<file path="src/rtl/timer_pkg.sv">
// Shared definitions for the stopwatch timer: FSM state encoding and BCD digit limits.
package timer_pkg;

  typedef enum logic [1:0] {
    ST_IDLE  = 2'd0,
    ST_RUN   = 2'd1,
    ST_PAUSE = 2'd2
  } state_e;

  localparam logic [3:0] ONES_MAX = 4'd9;
  localparam logic [2:0] TENS_MAX = 3'd5;

endpackage

</file>
<file path="src/rtl/timer_ctrl_mod60.sv">
// mod60: enable-gated BCD counter 00-59 with synchronous clear; tc flags the 59->00 step.
module mod60 (
  input  logic       clk,
  input  logic       rst_n,
  input  logic       clr,
  input  logic       en,
  output logic [6:0] count,
  output logic       tc
);
  import timer_pkg::*;

  logic [3:0] ones_q, ones_d;
  logic [2:0] tens_q, tens_d;

  // Comparisons use >= so an out-of-range digit can only ever step back to zero.
  always_comb begin
    ones_d = ones_q;
    tens_d = tens_q;
    if (clr) begin
      ones_d = 4'd0;
      tens_d = 3'd0;
    end else if (en) begin
      if (ones_q >= ONES_MAX) begin
        ones_d = 4'd0;
        tens_d = (tens_q >= TENS_MAX) ? 3'd0 : tens_q + 3'd1;
      end else begin
        ones_d = ones_q + 4'd1;
      end
    end
  end

  always_ff @(posedge clk or negedge rst_n) begin
    if (!rst_n) begin
      ones_q <= 4'd0;
      tens_q <= 3'd0;
    end else begin
      ones_q <= ones_d;
      tens_q <= tens_d;
    end
  end

  assign count = {tens_q, ones_q};
  assign tc    = en && (ones_q == ONES_MAX) && (tens_q == TENS_MAX);

endmodule

</file>
<file path="src/rtl/timer_ctrl.sv">
// Stopwatch controller: IDLE/RUN/PAUSE FSM, 1 s prescaler and MM:SS BCD counters.
// Lap display freeze is built only when TIMER_CTRL_LAP_EN is defined.
module timer_ctrl #(
  parameter int TICK_DIV = 50000000
) (
  input  logic       clk,
  input  logic       rst_n,
  input  logic       start_stop,
  input  logic       clear,
  input  logic       lap,
  output logic       running,
  output logic [6:0] sec_bcd,
  output logic [6:0] min_bcd,
  output logic       rollover,
  output logic       frozen
);
  import timer_pkg::*;

  localparam int            PW        = $clog2(TICK_DIV);
  localparam logic [PW-1:0] PRESC_MAX = PW'(TICK_DIV - 1);

  state_e        state_q, state_d;
  logic [PW-1:0] presc_q, presc_d;
  logic          rollover_q, rollover_d;
  logic          clr_all, run_st, tick;
  logic          sec_tc, min_tc;
  logic [6:0]    sec_live, min_live;

  // Clear is honoured only from PAUSE and beats a coincident start_stop.
  always_comb begin
    state_d = state_q;
    clr_all = 1'b0;
    case (state_q)
      ST_IDLE:  if (start_stop) state_d = ST_RUN;
      ST_RUN:   if (start_stop) state_d = ST_PAUSE;
      ST_PAUSE: begin
        if (clear) begin
          state_d = ST_IDLE;
          clr_all = 1'b1;
        end else if (start_stop) begin
          state_d = ST_RUN;
        end
      end
      default:  state_d = ST_IDLE;
    endcase
  end

  assign run_st  = (state_q == ST_RUN);
  assign tick    = run_st && (presc_q == PRESC_MAX);
  assign running = run_st;

  always_comb begin
    presc_d    = presc_q;
    rollover_d = min_tc;
    if (clr_all) begin
      presc_d = '0;
    end else if (run_st) begin
      presc_d = tick ? '0 : presc_q + PW'(1);
    end
  end

  always_ff @(posedge clk or negedge rst_n) begin
    if (!rst_n) begin
      state_q    <= ST_IDLE;
      presc_q    <= '0;
      rollover_q <= 1'b0;
    end else begin
      state_q    <= state_d;
      presc_q    <= presc_d;
      rollover_q <= rollover_d;
    end
  end

  assign rollover = rollover_q;

  mod60 u_sec (
    .clk   (clk),
    .rst_n (rst_n),
    .clr   (clr_all),
    .en    (tick),
    .count (sec_live),
    .tc    (sec_tc)
  );

  mod60 u_min (
    .clk   (clk),
    .rst_n (rst_n),
    .clr   (clr_all),
    .en    (sec_tc),
    .count (min_live),
    .tc    (min_tc)
  );

`ifdef TIMER_CTRL_LAP_EN
  logic       frozen_q, frozen_d;
  logic [6:0] snap_sec_q, snap_sec_d;
  logic [6:0] snap_min_q, snap_min_d;

  // The snapshot is the value on display during the lap cycle; counting carries on underneath.
  always_comb begin
    frozen_d   = frozen_q;
    snap_sec_d = snap_sec_q;
    snap_min_d = snap_min_q;
    if (clr_all) begin
      frozen_d = 1'b0;
    end else if (lap && (state_q != ST_IDLE)) begin
      frozen_d   = !frozen_q;
      snap_sec_d = sec_live;
      snap_min_d = min_live;
    end
  end

  always_ff @(posedge clk or negedge rst_n) begin
    if (!rst_n) begin
      frozen_q   <= 1'b0;
      snap_sec_q <= 7'h00;
      snap_min_q <= 7'h00;
    end else begin
      frozen_q   <= frozen_d;
      snap_sec_q <= snap_sec_d;
      snap_min_q <= snap_min_d;
    end
  end

  assign frozen  = frozen_q;
  assign sec_bcd = frozen_q ? snap_sec_q : sec_live;
  assign min_bcd = frozen_q ? snap_min_q : min_live;
`else
  logic unused_lap;
  assign unused_lap = lap;
  assign frozen     = 1'b0;
  assign sec_bcd    = sec_live;
  assign min_bcd    = min_live;
`endif

endmodule

</file>
<file path="config.mk">
export PLATFORM = ihp-sg13g2
export DESIGN_NAME = timer_ctrl
export DESIGN_NICKNAME = d
export VERILOG_FILES = /design/src/rtl/timer_pkg.sv /design/src/rtl/timer_ctrl_mod60.sv /design/src/rtl/timer_ctrl.sv
export SDC_FILE = /design/constraint.sdc
export NUM_CORES = 1
export LEC_CHECK = 0
export BUFFER_PORTS_ARGS = -buffer_cell sg13g2_buf_2
export CORE_MARGIN = 24
export CORE_UTILIZATION = 46
export CTS_BUF_LIST = sg13g2_buf_8 sg13g2_buf_16
export CTS_CLUSTER_DIAMETER = 30
export DETAILED_ROUTE_END_ITERATION = 12
export HOLD_SLACK_MARGIN = 0.12
export PLACE_DENSITY = 0.66
export RECOVER_POWER = 100
export SYNTH_ARGS = -nofsm -noshare
export SYNTH_HDL_FRONTEND = slang
export SYNTH_SLANG_ARGS = --single-unit
</file>
<file path="constraint.sdc">
create_clock -name clk -period 1.8 [get_ports clk]
set_clock_uncertainty 0.05 [all_clocks]
set_input_delay 0.09 -clock clk [delete_from_list [all_inputs] [get_ports clk]]
set_output_delay 0.09 -clock clk [all_outputs]
set_load 0.1 [all_outputs]
</file>
# Word-level counts from Yosys, hierarchy flattened
# Index checks and enable logic that the tools add are counted.
[word_totals]
regBits = 43
elab_cells = 60
[classes]
addsub = 5
magnitude_cmp = 4
muxes = 23
n_reduce_logical = 13
eq_ne = 8
[ops]
columns = ["cell", "n"]
rows = [
  ["$mux W26", 3],
  ["$add A26 B1 Y26 const B", 1],
  ["$eq A26 B26 Y1 const B", 1],
  ["$mux W3", 8],
  ["$mux W4", 6],
  ["$reduce_bool A2 Y1", 5],
  ["$add A4 B1 Y4 const B", 2],
  ["$eq A4 B4 Y1 const B", 2],
  ["$ge A4 B4 Y1 const B", 2],
  ["$add A3 B1 Y3 const B", 2],
  ["$eq A3 B3 Y1 const B", 2],
  ["$ge A3 B3 Y1 const B", 2],
  ["$mux W2", 3],
  ["$pmux W2 S3", 1],
  ["$logic_and A1 B1 Y1", 5],
  ["$reduce_and A2 Y1", 2],
  ["$eq A2 B1 Y1 const B", 1],
  ["$eq A2 B2 Y1 const B", 1],
  ["$logic_not A2 Y1", 1],
  ["$mux W1", 2],
  ["$ne A2 B2 Y1 const B", 1],
]

# Longest topological paths before layout
# Gate-level depths: netlist of run 1.
[logic_depth]
ltp_word = 6
mapped_depth = 7
mapped_depth_nobuf = 6

# Hierarchy
# A second synthesis of run 1 with hierarchy kept.
[unflattened]
cells_unflattened = 260
hier_area_um2 = 4269.1
[by_module_without_submodules]
columns = ["module", "n_inst", "area_each_um2", "seq_area_each_um2", "cells_per_inst"]
rows = [
  ["timer_ctrl", 1, 2766.8, 1420.7, 166],
  ["mod60", 2, 751.2, 342.9, 47],
]

# Worst setup path after synthesis of run 1
# OpenSTA, ideal clock, no wires.
[synth_path]
path_type = "reg-to-reg"
startpoint = "reg u_sec.ones_q[3]"
endpoint = "reg u_min.tens_q[2]"
synth_period_minus_slack_ps = 1625
arrival_time_ps = 1449
stages_incl_launch_ff = 8
path_slack_ps = 175
setup_ps = 126
path_cell_list = "dfrbpq_1 buf_2 nand3_1 nor4_1 buf_1 nand4_1 o21ai_1 a21oi_1"
[synth_between]
elab_chain_cells = 5
[synth_lines]
columns = ["element", "line_no", "source"]
rows = [
  ["start, declared", "timer_ctrl_mod60.sv:12", "logic [3:0] ones_q, ones_d;"],
  ["start signal, assigned", "timer_ctrl_mod60.sv:37", "ones_q <= ones_d;"],
  ["$eq A4 B4 Y1", "timer_ctrl_mod60.sv:43", "assign tc = en && (ones_q == ONES_MAX) && (tens_q == TENS_MAX);"],
  ["$logic_and A1 B1 Y1 (2 in series)", "timer_ctrl_mod60.sv:43", ""],
  ["$reduce_bool A2 Y1 (no line)", "--", ""],
  ["$reduce_and A2 Y1 (no line)", "--", ""],
  ["end signal, assigned", "timer_ctrl_mod60.sv:38", "tens_q <= tens_d;"],
  ["end, declared", "timer_ctrl_mod60.sv:13", "logic [2:0] tens_q, tens_d;"],
]
# Every way passes these cells.
# A chain may end at the register's enable or synchronous reset.

# Final worst setup path of run 1
[layout_path]
startpoint = "reg state_q[1]"
endpoint = "out running"
[layout_between]
elab_chain_cells = 1
[layout_lines]
columns = ["element", "line_no", "source"]
rows = [
  ["start, declared", "timer_ctrl.sv:22", "state_e state_q, state_d;"],
  ["start signal, assigned", "timer_ctrl.sv:68", "state_q <= state_d;"],
  ["$eq A2 B1 Y1", "timer_ctrl.sv:48", "assign run_st = (state_q == ST_RUN);"],
  ["end, declared", "timer_ctrl.sv:11", "output logic running,"],
]
# Every way passes these cells.

==> results of run 1 <==
## cells by family after synthesis
family,Yosys count,share of synthesized area
AOI/OAI and AO/OA,51,0.1089
xor gates and xnor gates,15,0.05046
buffers and inverters,27,0.04542
DFF,43,0.4882
muxes,1,0.004205
other,1,0.001682
and+or+nand+nor,134,0.3011
## per-stage QoR
stage	instances	total power [W]	cell area (um^2)
final	318	0.003133	4788
after detailed placement	300	0.002548	4534
after global routing	318	0.003295	4788
after global placement	300	0.002537	4534
after floorplan	272	0.002354	4315
after CTS	318	0.003183	4839
## worst max path at each step
| stage | startpoint | to | slack, ns | cells after the start |
|---|---|---|---|---|
| 4_1_cts | presc_q[3]$_DFFE_PN0P_ | u_sec.ones_q[1]$_DFFE_PN0P_ | 0.26 | 6 |
| 3_5_place_dp | presc_q[4]$_DFFE_PN0P_ | u_sec.ones_q[1]$_DFFE_PN0P_ | 0.29 | 6 |
| 6_report | state_q[1]$_DFFE_PN0P_ | running | 0.23 | 6 |
| 2_1_floorplan | u_sec.ones_q[3]$_DFFE_PN0P_ | u_min.tens_q[2]$_DFFE_PN0P_ | 0.17 | 7 |
| 5_1_grt | state_q[1]$_DFFE_PN0P_ | running | 0.09 | 6 |
| 3_3_place_gp | presc_q[4]$_DFFE_PN0P_ | u_sec.ones_q[1]$_DFFE_PN0P_ | 0.28 | 6 |
## flip-flops by register name, indices dropped and copies added, names as in the netlist
| signal | cells |
|---|---|
| u_sec.ones_q | 4 |
| state_q | 2 |
| u_min.ones_q | 4 |
| u_min.tens_q | 3 |
| u_sec.tens_q | 3 |
| rollover | 1 |
| presc_q | 26 |
## where the power goes
| part | switching (W) | internal [W] |
|---|---|---|
| Clock | 0.000243 | 0.000375 |
| Sequential | 0.000175 | 0.00161 |
| Combinational | 0.000536 | 0.000194 |
## area by class of cell
class	count	area, um^2
Inverter	12	65.32
Clock buffer	9	212.3
Clock inverter	5	27.22
Tie cell	1	7.258
Multi-Input combinational cell	201	1989
Sequential cell	43	2107
Fill cell	520	3964
Timing Repair Buffer	47	381.0
## timing repair
item / 4_1_cts / 5_1_grt
setup endpoints to repair: 0 / 0
hold buffers: 4 / 0
endpoints found under the hold margin: 4 / 0
## worst max-delay path: cells and delay by family (launching register included)
family / cells / cell delay [ns]
buffers and inverters: 5 / 0.96
flip-flops: 1 / 0.19
AND/OR/NAND/NOR: 1 / 0.10
## synthesized netlist by cell type (all sizes together), types with 5 or more instances
master,count
dfrbpq,43
a21oi,24
nor2,24
o21ai,24
nand3,22
nand2,19
nand4,19
buf,15
inv,12
xor2,12
and2,8
and4,7
or2,7
nor2b,6
or4,5
## per-layer routing
metal   vias to the layer above  part of all wire
Metal5                        -                 0
Metal4                        0             0.037
Metal3                       60              0.44
Metal2                      877              0.53
Metal1                     1086                 -
## layout by cell type, fill, tap and decap left out, drive strengths merged
cell type and count:
buf 52, dfrbpq 43, nor2 24, o21ai 24, a21oi 24, nand3 22, nand2 19, nand4 19
inv 17, xor2 12, and2 8, and4 7, or2 7, nor2b 6, or4 5, nand3b 4
dlygate4sd3 4, nand2b 3, nor3 3, xnor2 3, nor4 3, and3 2, or3 2, a22oi 2
mux2 1, a21o 1, tielo 1
==> metrics.csv, run 1 <==
stage,metric,value,unit
worst_setup_path,r2r_slack,0.24,ns
clocking,htreeDepth,3,
logic_synthesis,synth_top_cell_by_area,dfrbpq_1,
worst_setup_path,cp-start-kind,flop,
detailed_routing,viasPerCell,6.362,
logic_synthesis,avgSynthCellArea,15.86,um^2
die,num_io_pins,22,
worst_setup_path,worstPathCellList,"nand2b_1, inv_1, buf_1, buf_1, buf_1, buf_1",
placement,portBuffers,19,
outcome,status,"complete, no violations",
logic_synthesis,synth_top_area_frac,0.4882,
worst_setup_path,cp_max_fo,8,
timing,rsz0062_at_grt,false,
grt,grtUsagemetal3,0.07811,
detailed_routing,vias,2023,
logic_synthesis,synth_nets,277,
worst_setup_path,critical_path_class,reg2out,
layout,antenna_cells,0,
timing,final-max-slew-violation-count,0,
layout,area_growth,10.98,%
clocking,clk_latency,0.17,ns
hold_path,hold_path_end,presc_q[24]$_DFFE_PN0P_,
die,coreArea,0.008753,mm^2
clocking,cts_max_path_buffers,2,
detailed_routing,wl_metal3,3.058,mm
worst_setup_path,crit_path_frequent_cell,buf_1,
worst_setup_path,worstPathRequired,1.66,ns
logic_synthesis,yosys_warnings,1,
timing,worst_slew_pin_slew,0.4322,ns
layout,layout.nets,320,
timing,drv_fanout,0,
worst_setup_path,cp.arrival,1.43,ns
worst_setup_path,cpMaxStageDelayCell,buf_1,
grt,grt_pass1_wl,12.12,mm
grt,grt_pass1_vias,2036,
die,die_y,144.9,um
timing,setup_ws,0.2262,ns
detailed_routing,postRouteAntennaNets,0,
detailed_routing,metal4_length,259,um
grt,grt.busiest_layer,Metal2,
layout,drive_gt1_frac,0.03774,
logic_synthesis,yosys_most_used_dff,dfrbpq_1,
logic_synthesis,yosysUniqueCellTypes,31,
logic_synthesis,syn_area,0.004315,mm^2
grt,grt_use_metal4,0.002360,
pwr,p_per_area,654.2,mW/mm^2
detailed_routing,routed_wl,6.989,mm
timing,max_slew_margin,0.8276,
hold_path,worstHoldPathCells,1,
die,die-area,0.02098,mm^2
hold_path,hold_path_class,reg2reg,
worst_setup_path,critPathMaxStageDelay,0.37,ns
logic_synthesis,seq_area_frac_synth,0.4882,
worst_setup_path,r2r_start,state_q[1]$_DFFE_PN0P_,
detailed_routing,drt_first_pass_iters,4,
detailed_routing,metal2_length,3.672,mm
die,rows,24,
layout,utilization,0.5471,
flow_run,cap_violations,0,
grt,metal2_usage,0.1203,
worst_setup_path,worst_setup_path_end_kind,output port,
worst_setup_path,reg2reg_to,state_q[1]$_DFFE_PN0P_,
clocking,cts_buffers,9,
timing,finalHoldViolCount,0,
timing,fmax,635.4,MHz
clocking,cts_resized,0,
pwr,irDropWorstVdd,6.502,mV
clocking,clock_sinks,43,
die,initial_core_util,0.4930,
grt,globalRouteTotalUtil,0.04895,
worst_setup_path,r2r_cells,8,
timing,period_needed,1.574,ns
clocking,root_buffer,buf_8,
placement,place_worst_setup_slack,0.2853,ns
detailed_routing,drt-initial-drc-count,174,
logic_synthesis,netlist_top_cells_area,"dfrbpq_1 49%, a21oi_1 5.0%, o21ai_1 5.0%",
pwr,leakagePower,262.9,nW
placement,place_congestion,0.5084,
detailed_routing,wire_per_inst,21.98,um
grt,antenna_found_initial,0,
logic_synthesis,netlist_instances,272,
detailed_routing,drcViolationCount,0,
timing,final-setup-viol-count,0,
grt,gr-total-overflow,0,
die,die_width,144.9,um
hold_path,min_from,presc_q[24]$_DFFE_PN0P_,
timing,hold_slack,0.2598,ns
clocking,postCtsSetupBuffers,0,
logic_synthesis,synth_seq_cells,43,
clocking,cts_tree,built,
die,tap_cells,0,
placement,hpwlAfterDp,5.248,mm
grt,grt_max_degree,9,
timing,post-route-period-util,0.8743,
clocking,clkTransAtPathRegs,0.03,ns
timing,finalSetupTns,0,ns
No activity file was read; power rests on OpenSTA's default activity.
==> run 2, diff against run 1 <==
--- a/config.mk
+++ b/config.mk
@@ -14,6 +14,8 @@
 export HOLD_SLACK_MARGIN = 0.12
 export PLACE_DENSITY = 0.66
 export RECOVER_POWER = 100
+export REMOVE_ABC_BUFFERS = 1
+export SLEW_MARGIN = 20
 export SYNTH_ARGS = -nofsm -noshare
 export SYNTH_HDL_FRONTEND = slang
 export SYNTH_SLANG_ARGS = --single-unit
==> metrics.csv, run 2 (synthesis results as in run 1) <==
stage,metric,value,unit
layout,utilization,0.5489,
timing,post-route-period-util,0.8628,
die,die_width,144.9,um
timing,fmax,643.9,MHz
timing,drv_fanout,0,
worst_setup_path,cp-start-kind,flop,
clocking,clock_sinks,43,
placement,place_worst_setup_slack,0.2404,ns
die,coreArea,0.008753,mm^2
grt,gr-total-overflow,0,
layout,n_fill_cell,501,
timing,worst_slew_pin_slew,0.4270,ns
timing,max_slew_margin,0.8297,
timing,hold_slack,0.2572,ns
timing,finalHoldViolCount,0,
timing,final-max-slew-violation-count,0,
detailed_routing,vias,2017,
outcome,status,"complete, no violations",
hold_path,hold_path_class,reg2reg,
detailed_routing,wire_per_inst,22.47,um
layout,drive_gt1_frac,0.04403,
grt,grt_max_degree,9,
detailed_routing,drt_first_pass_iters,4,
worst_setup_path,worstPathRequired,1.80,ns
worst_setup_path,cp.arrival,1.55,ns
clocking,htreeDepth,3,
clocking,cts_max_path_buffers,2,
timing,finalSetupTns,0,ns
pwr,p_per_area,652.8,mW/mm^2
die,rows,24,
flow_run,cap_violations,0,
timing,final-setup-viol-count,0,
worst_setup_path,worst_setup_path_end_kind,flop,
worst_setup_path,cp_max_fo,7,
layout,regMostFlops,presc_q,
layout,area_growth,11.35,%
die,num_io_pins,22,
die,die-area,0.02098,mm^2
pwr,leakagePower,265.4,nW
grt,antenna_found_initial,0,
clocking,root_buffer,buf_8,
grt,grt_pass1_wl,12.04,mm
clocking,cts_tree,built,
die,die_y,144.9,um
layout,top_regs,"presc_q: 26 flops, u_min.ones_q: 4 flops, u_sec.ones_q: 4 flops",
detailed_routing,postRouteAntennaNets,0,
hold_path,worstHoldPathCells,1,
timing,setup_ws,0.2470,ns
detailed_routing,routed_wl,7.147,mm
grt,globalRouteTotalUtil,0.04797,
clocking,clk_latency,0.17,ns
worst_setup_path,r2r_cells,7,
clocking,cts_resized,0,
clocking,clkTransAtPathRegs,0.03,ns
layout,largest_reg_flops,26,
layout,multiInputGateArea,0.002005,mm^2
placement,portBuffers,19,
worst_setup_path,r2r_slack,0.25,ns
die,tap_cells,0,
layout,final_common_cell,dfrbpq_1,
layout,final_cell_mix,"43 x dfrbpq_1, 42 x buf_1, 24 x nor2_1, 24 x o21ai_1, 24 x a21oi_1",
clocking,cts_buffers,9,
detailed_routing,viasPerCell,6.343,
layout,antenna_cells,0,
detailed_routing,drt-initial-drc-count,168,
worst_setup_path,critical_path_class,reg2reg,
detailed_routing,drcViolationCount,0,
layout,final-seq-area,0.002107,mm^2
timing,period_needed,1.553,ns
pwr,irDropWorstVdd,6.581,mV
timing,rsz0062_at_grt,false,
placement,hpwlAfterDp,5.314,mm
die,initial_core_util,0.4930,
placement,place_congestion,0.4671,
layout,layout.nets,320,
grt,grt_pass1_vias,2023,
## run 2: what timing repair did
action / in CTS / in global routing
setup buffers: 0 / 0
hold buffers: 4 / 0
endpoints found under the hold margin: 7 / 0
## run 2: layer usage
layer / vias up / wire length (um) / GRT usage
Metal5: - / 0 / 0
Metal4: 0 / 86 / 0
Metal3: 22 / 3262 / 0.07795
Metal2: 917 / 3798 / 0.1184
Metal1: 1078 / - / -
## run 2: per-stage QoR
step	total power, W	cell area (um^2)	cells
floorplan	0.002342	4186	257
global placement	0.002530	4534	300
detailed placement	0.002542	4534	300
CTS	0.003180	4839	318
global route	0.003290	4805	318
finish	0.003136	4805	318
## run 2: where the power goes
part | internal, W | switching [W]
Clock | 0.000375 | 0.000245
Sequential | 0.00161 | 0.000179
Combinational | 0.000194 | 0.000533
## run 2: area by class of cell
| class | instances | area share |
|---|---|---|
| sequential | 43 | 0.4384 |
| clock buffer | 9 | 0.04418 |
| tie | 1 | 0.001511 |
| clock inverter | 5 | 0.005665 |
| inverter | 12 | 0.01397 |
| timing repair buffer | 47 | 0.07893 |
| multi-input combinational | 201 | 0.4173 |
## run 2: worst max-delay path, stage by stage, from the launching register on
cell	delay, ns
dfrbpq_1	0.20
nand2b_2	0.18
inv_2	0.09
nand4_1	0.19
or4_1	0.34
buf_1	0.18
o21ai_1	0.12
a21oi_1	0.07
## run 2: final timing paths
path | from | end
worst min-delay path | presc_q[24]$_DFFE_PN0P_ | presc_q[24]$_DFFE_PN0P_
max in group asynchronous | rst_n | presc_q[23]$_DFFE_PN0P_
worst min register to register | presc_q[24]$_DFFE_PN0P_ | presc_q[24]$_DFFE_PN0P_
min in group asynchronous | rst_n | u_sec.tens_q[0]$_DFFE_PN0P_
worst max register to register | state_q[1]$_DFFE_PN0P_ | u_min.ones_q[1]$_DFFE_PN0P_
worst max-delay path | state_q[1]$_DFFE_PN0P_ | u_min.ones_q[1]$_DFFE_PN0P_
==> run 3, diff against run 2 <==
--- a/config.mk
+++ b/config.mk
@@ -7,12 +7,12 @@
 export LEC_CHECK = 0
 export BUFFER_PORTS_ARGS = -buffer_cell sg13g2_buf_2
 export CORE_MARGIN = 24
-export CORE_UTILIZATION = 46
+export CORE_UTILIZATION = 59
 export CTS_BUF_LIST = sg13g2_buf_8 sg13g2_buf_16
 export CTS_CLUSTER_DIAMETER = 30
 export DETAILED_ROUTE_END_ITERATION = 12
 export HOLD_SLACK_MARGIN = 0.12
-export PLACE_DENSITY = 0.66
+export PLACE_DENSITY = 0.81
 export RECOVER_POWER = 100
 export REMOVE_ABC_BUFFERS = 1
 export SLEW_MARGIN = 20
==> constraint.sdc (replaced) <==
create_clock -name clk -period 1.6 [get_ports clk]
set_clock_uncertainty 0.05 [all_clocks]
set_input_delay 0.08 -clock clk [delete_from_list [all_inputs] [get_ports clk]]
set_output_delay 0.08 -clock clk [all_outputs]
set_load 0.1 [all_outputs]
==> metrics.csv, run 3 (synthesis results as in run 1) <==
stage,metric,value,unit
outcome,status,"complete, no violations",
layout,n_fill_cell,329,
die,coreArea,0.006782,mm^2
hold_path,worstHoldPathCells,2,
hold_path,min_from,presc_q[23]$_DFFE_PN0P_,
timing,final-setup-viol-count,0,
clocking,root_buffer,buf_8,
timing,drv_fanout,0,
die,die_width,133.5,um
timing,worst_slew_pin_slew,0.4270,ns
layout,final_cell_mix,"45 x buf_1, 43 x dfrbpq_1, 24 x nor2_1, 24 x o21ai_1, 24 x a21oi_1",
detailed_routing,postRouteAntennaNets,0,
worst_setup_path,worst_setup_path_end_kind,flop,
hold_path,hold_path_end,presc_q[23]$_DFFE_PN0P_,
layout,area_growth,12.07,%
worst_setup_path,startpoint,presc_q[3]$_DFFE_PN0P_,
layout,regMostFlops,presc_q,
die,die_y,133.5,um
timing,max_slew_margin,0.8297,
pwr,p_int,0.002453,W
timing,fmax,680.6,MHz
timing,hold_slack,0.2663,ns
clocking,cts_tree,built,
placement,hpwlAfterDp,5.301,mm
worst_setup_path,cp_max_fo,7,
die,tap_cells,0,
detailed_routing,vias,2038,
clocking,htreeDepth,3,
worst_setup_path,cp-start-kind,flop,
worst_setup_path,r2r_cells,6,
placement,portBuffers,19,
grt,antenna_found_initial,0,
pwr,switchingPower,0.001088,W
worst_setup_path,worstPathRequired,1.59,ns
die,initial_core_util,0.6362,
detailed_routing,wire_per_inst,21.84,um
timing,rsz0062_at_grt,false,
worst_setup_path,r2r_start,presc_q[3]$_DFFE_PN0P_,
worst_setup_path,critical_path_class,reg2reg,
pwr,power.total,0.003541,W
clocking,cts_max_path_buffers,2,
flow_run,cap_violations,0,
clocking,clock_sinks,43,
pwr,p_per_area,732.4,mW/mm^2
grt,grt_pass1_wl,11.97,mm
timing,final-max-slew-violation-count,0,
detailed_routing,routed_wl,7.034,mm
layout,layout.nets,324,
layout,final-seq-area,0.002107,mm^2
clocking,cts_resized,0,
clocking,clkTransAtPathRegs,0.03,ns
pwr,p_sw_frac,0.3072,
layout,top_regs,"presc_q: 26 flops, u_min.ones_q: 4 flops, u_sec.ones_q: 4 flops",
grt,grt_pass1_vias,2019,
pwr,leakagePower,144.1,nW
worst_setup_path,cp.arrival,1.46,ns
die,die-area,0.01783,mm^2
grt,gr-total-overflow,0,
pwr,clkPwrFrac,0.197,
timing,post-route-period-util,0.9183,
pwr,power.share.sequential,0.568,
layout,drive_gt1_frac,0.04658,
detailed_routing,drt-initial-drc-count,117,
die,num_io_pins,22,
layout,antenna_cells,0,
layout,multiInputGateArea,0.002005,mm^2
detailed_routing,viasPerCell,6.329,
pwr,irDropWorstVdd,8.485,mV
clocking,cts_buffers,9,
hold_path,hold_path_class,reg2reg,
timing,finalSetupTns,0,ns
timing,period_needed,1.469,ns
layout,final_common_cell,buf_1,
detailed_routing,drcViolationCount,0,
detailed_routing,drt_first_pass_iters,4,
clocking,clk_latency,0.17,ns
timing,finalHoldViolCount,0,
placement,place_congestion,0.4831,
worst_setup_path,r2r_slack,0.13,ns
die,rows,21,
pwr,power_frac_comb,0.235,
grt,globalRouteTotalUtil,0.05844,
worst_setup_path,reg2reg_to,u_min.ones_q[1]$_DFFE_PN0P_,
layout,largest_reg_flops,26,
grt,grt_max_degree,9,
[run 3: cell type report]
type	count	area share
clock buffer	9	0.04390
clock inverter	5	0.005629
inverter	12	0.01388
multi-input combinational	201	0.4146
sequential	43	0.4356
tie	1	0.001501
timing repair buffer	51	0.08480
[run 3: power groups by stage]
stage          clock [W]  sequential (W)  combinational (W)
2_1_floorplan          0         0.00229           0.000346
3_3_place_gp           0         0.00201           0.000827
3_5_place_dp           0         0.00203           0.000841
4_1_cts         0.000709         0.00201           0.000858
5_1_grt         0.000753         0.00205           0.000895
6_report        0.000699         0.00201           0.000831
[run 3: critical path, cell delays in order, from the launching register on]
cell      delay (ns)
dfrbpq_1        0.22
and4_1          0.21
nand3_1         0.17
nor4_2          0.29
buf_2           0.19
nand4_1         0.11
a21oi_1         0.10
[run 3: repair_timing]
item	CTS	global route
endpoints found under the setup margin	0	3
hold endpoints to repair	5	0
hold buffers	4	0
setup buffers	0	0
[run 3: per-stage QoR]
step / std cells / setup WS (ns) / utilization / instance area [um^2]
3_3_place_gp: 304 / 0.1993 / 0.6734 / 4567
3_5_place_dp: 304 / 0.1435 / 0.6734 / 4567
4_1_cts: 322 / 0.1269 / 0.7183 / 4872
2_1_floorplan: 257 / -0.2758 / - / 4186
6_report: 322 / 0.1308 / 0.7129 / 4835
5_1_grt: 322 / 0.005791 / 0.7129 / 4835
[run 3: worst max-delay path by stage]
| stage | endpoint | cells past startpoint |
|---|---|---|
| final | u_min.ones_q[1]$_DFFE_PN0P_ | 6 |
| after global routing | u_min.ones_q[1]$_DFFE_PN0P_ | 7 |
| after CTS | u_min.ones_q[1]$_DFFE_PN0P_ | 7 |
| after detailed placement | u_min.ones_q[1]$_DFFE_PN0P_ | 7 |
| after global placement | u_min.ones_q[1]$_DFFE_PN0P_ | 7 |
| after floorplan | u_min.tens_q[2]$_DFFE_PN0P_ | 5 |
[run 3: layer usage]
metal | wire [um] | track usage | share of wire
Metal4 | 174 | 0 | 0.025
Metal2 | 3862 | 0.1567 | 0.55
Metal3 | 2994 | 0.08540 | 0.43
Metal5 | 2 | 0 | 0.00028
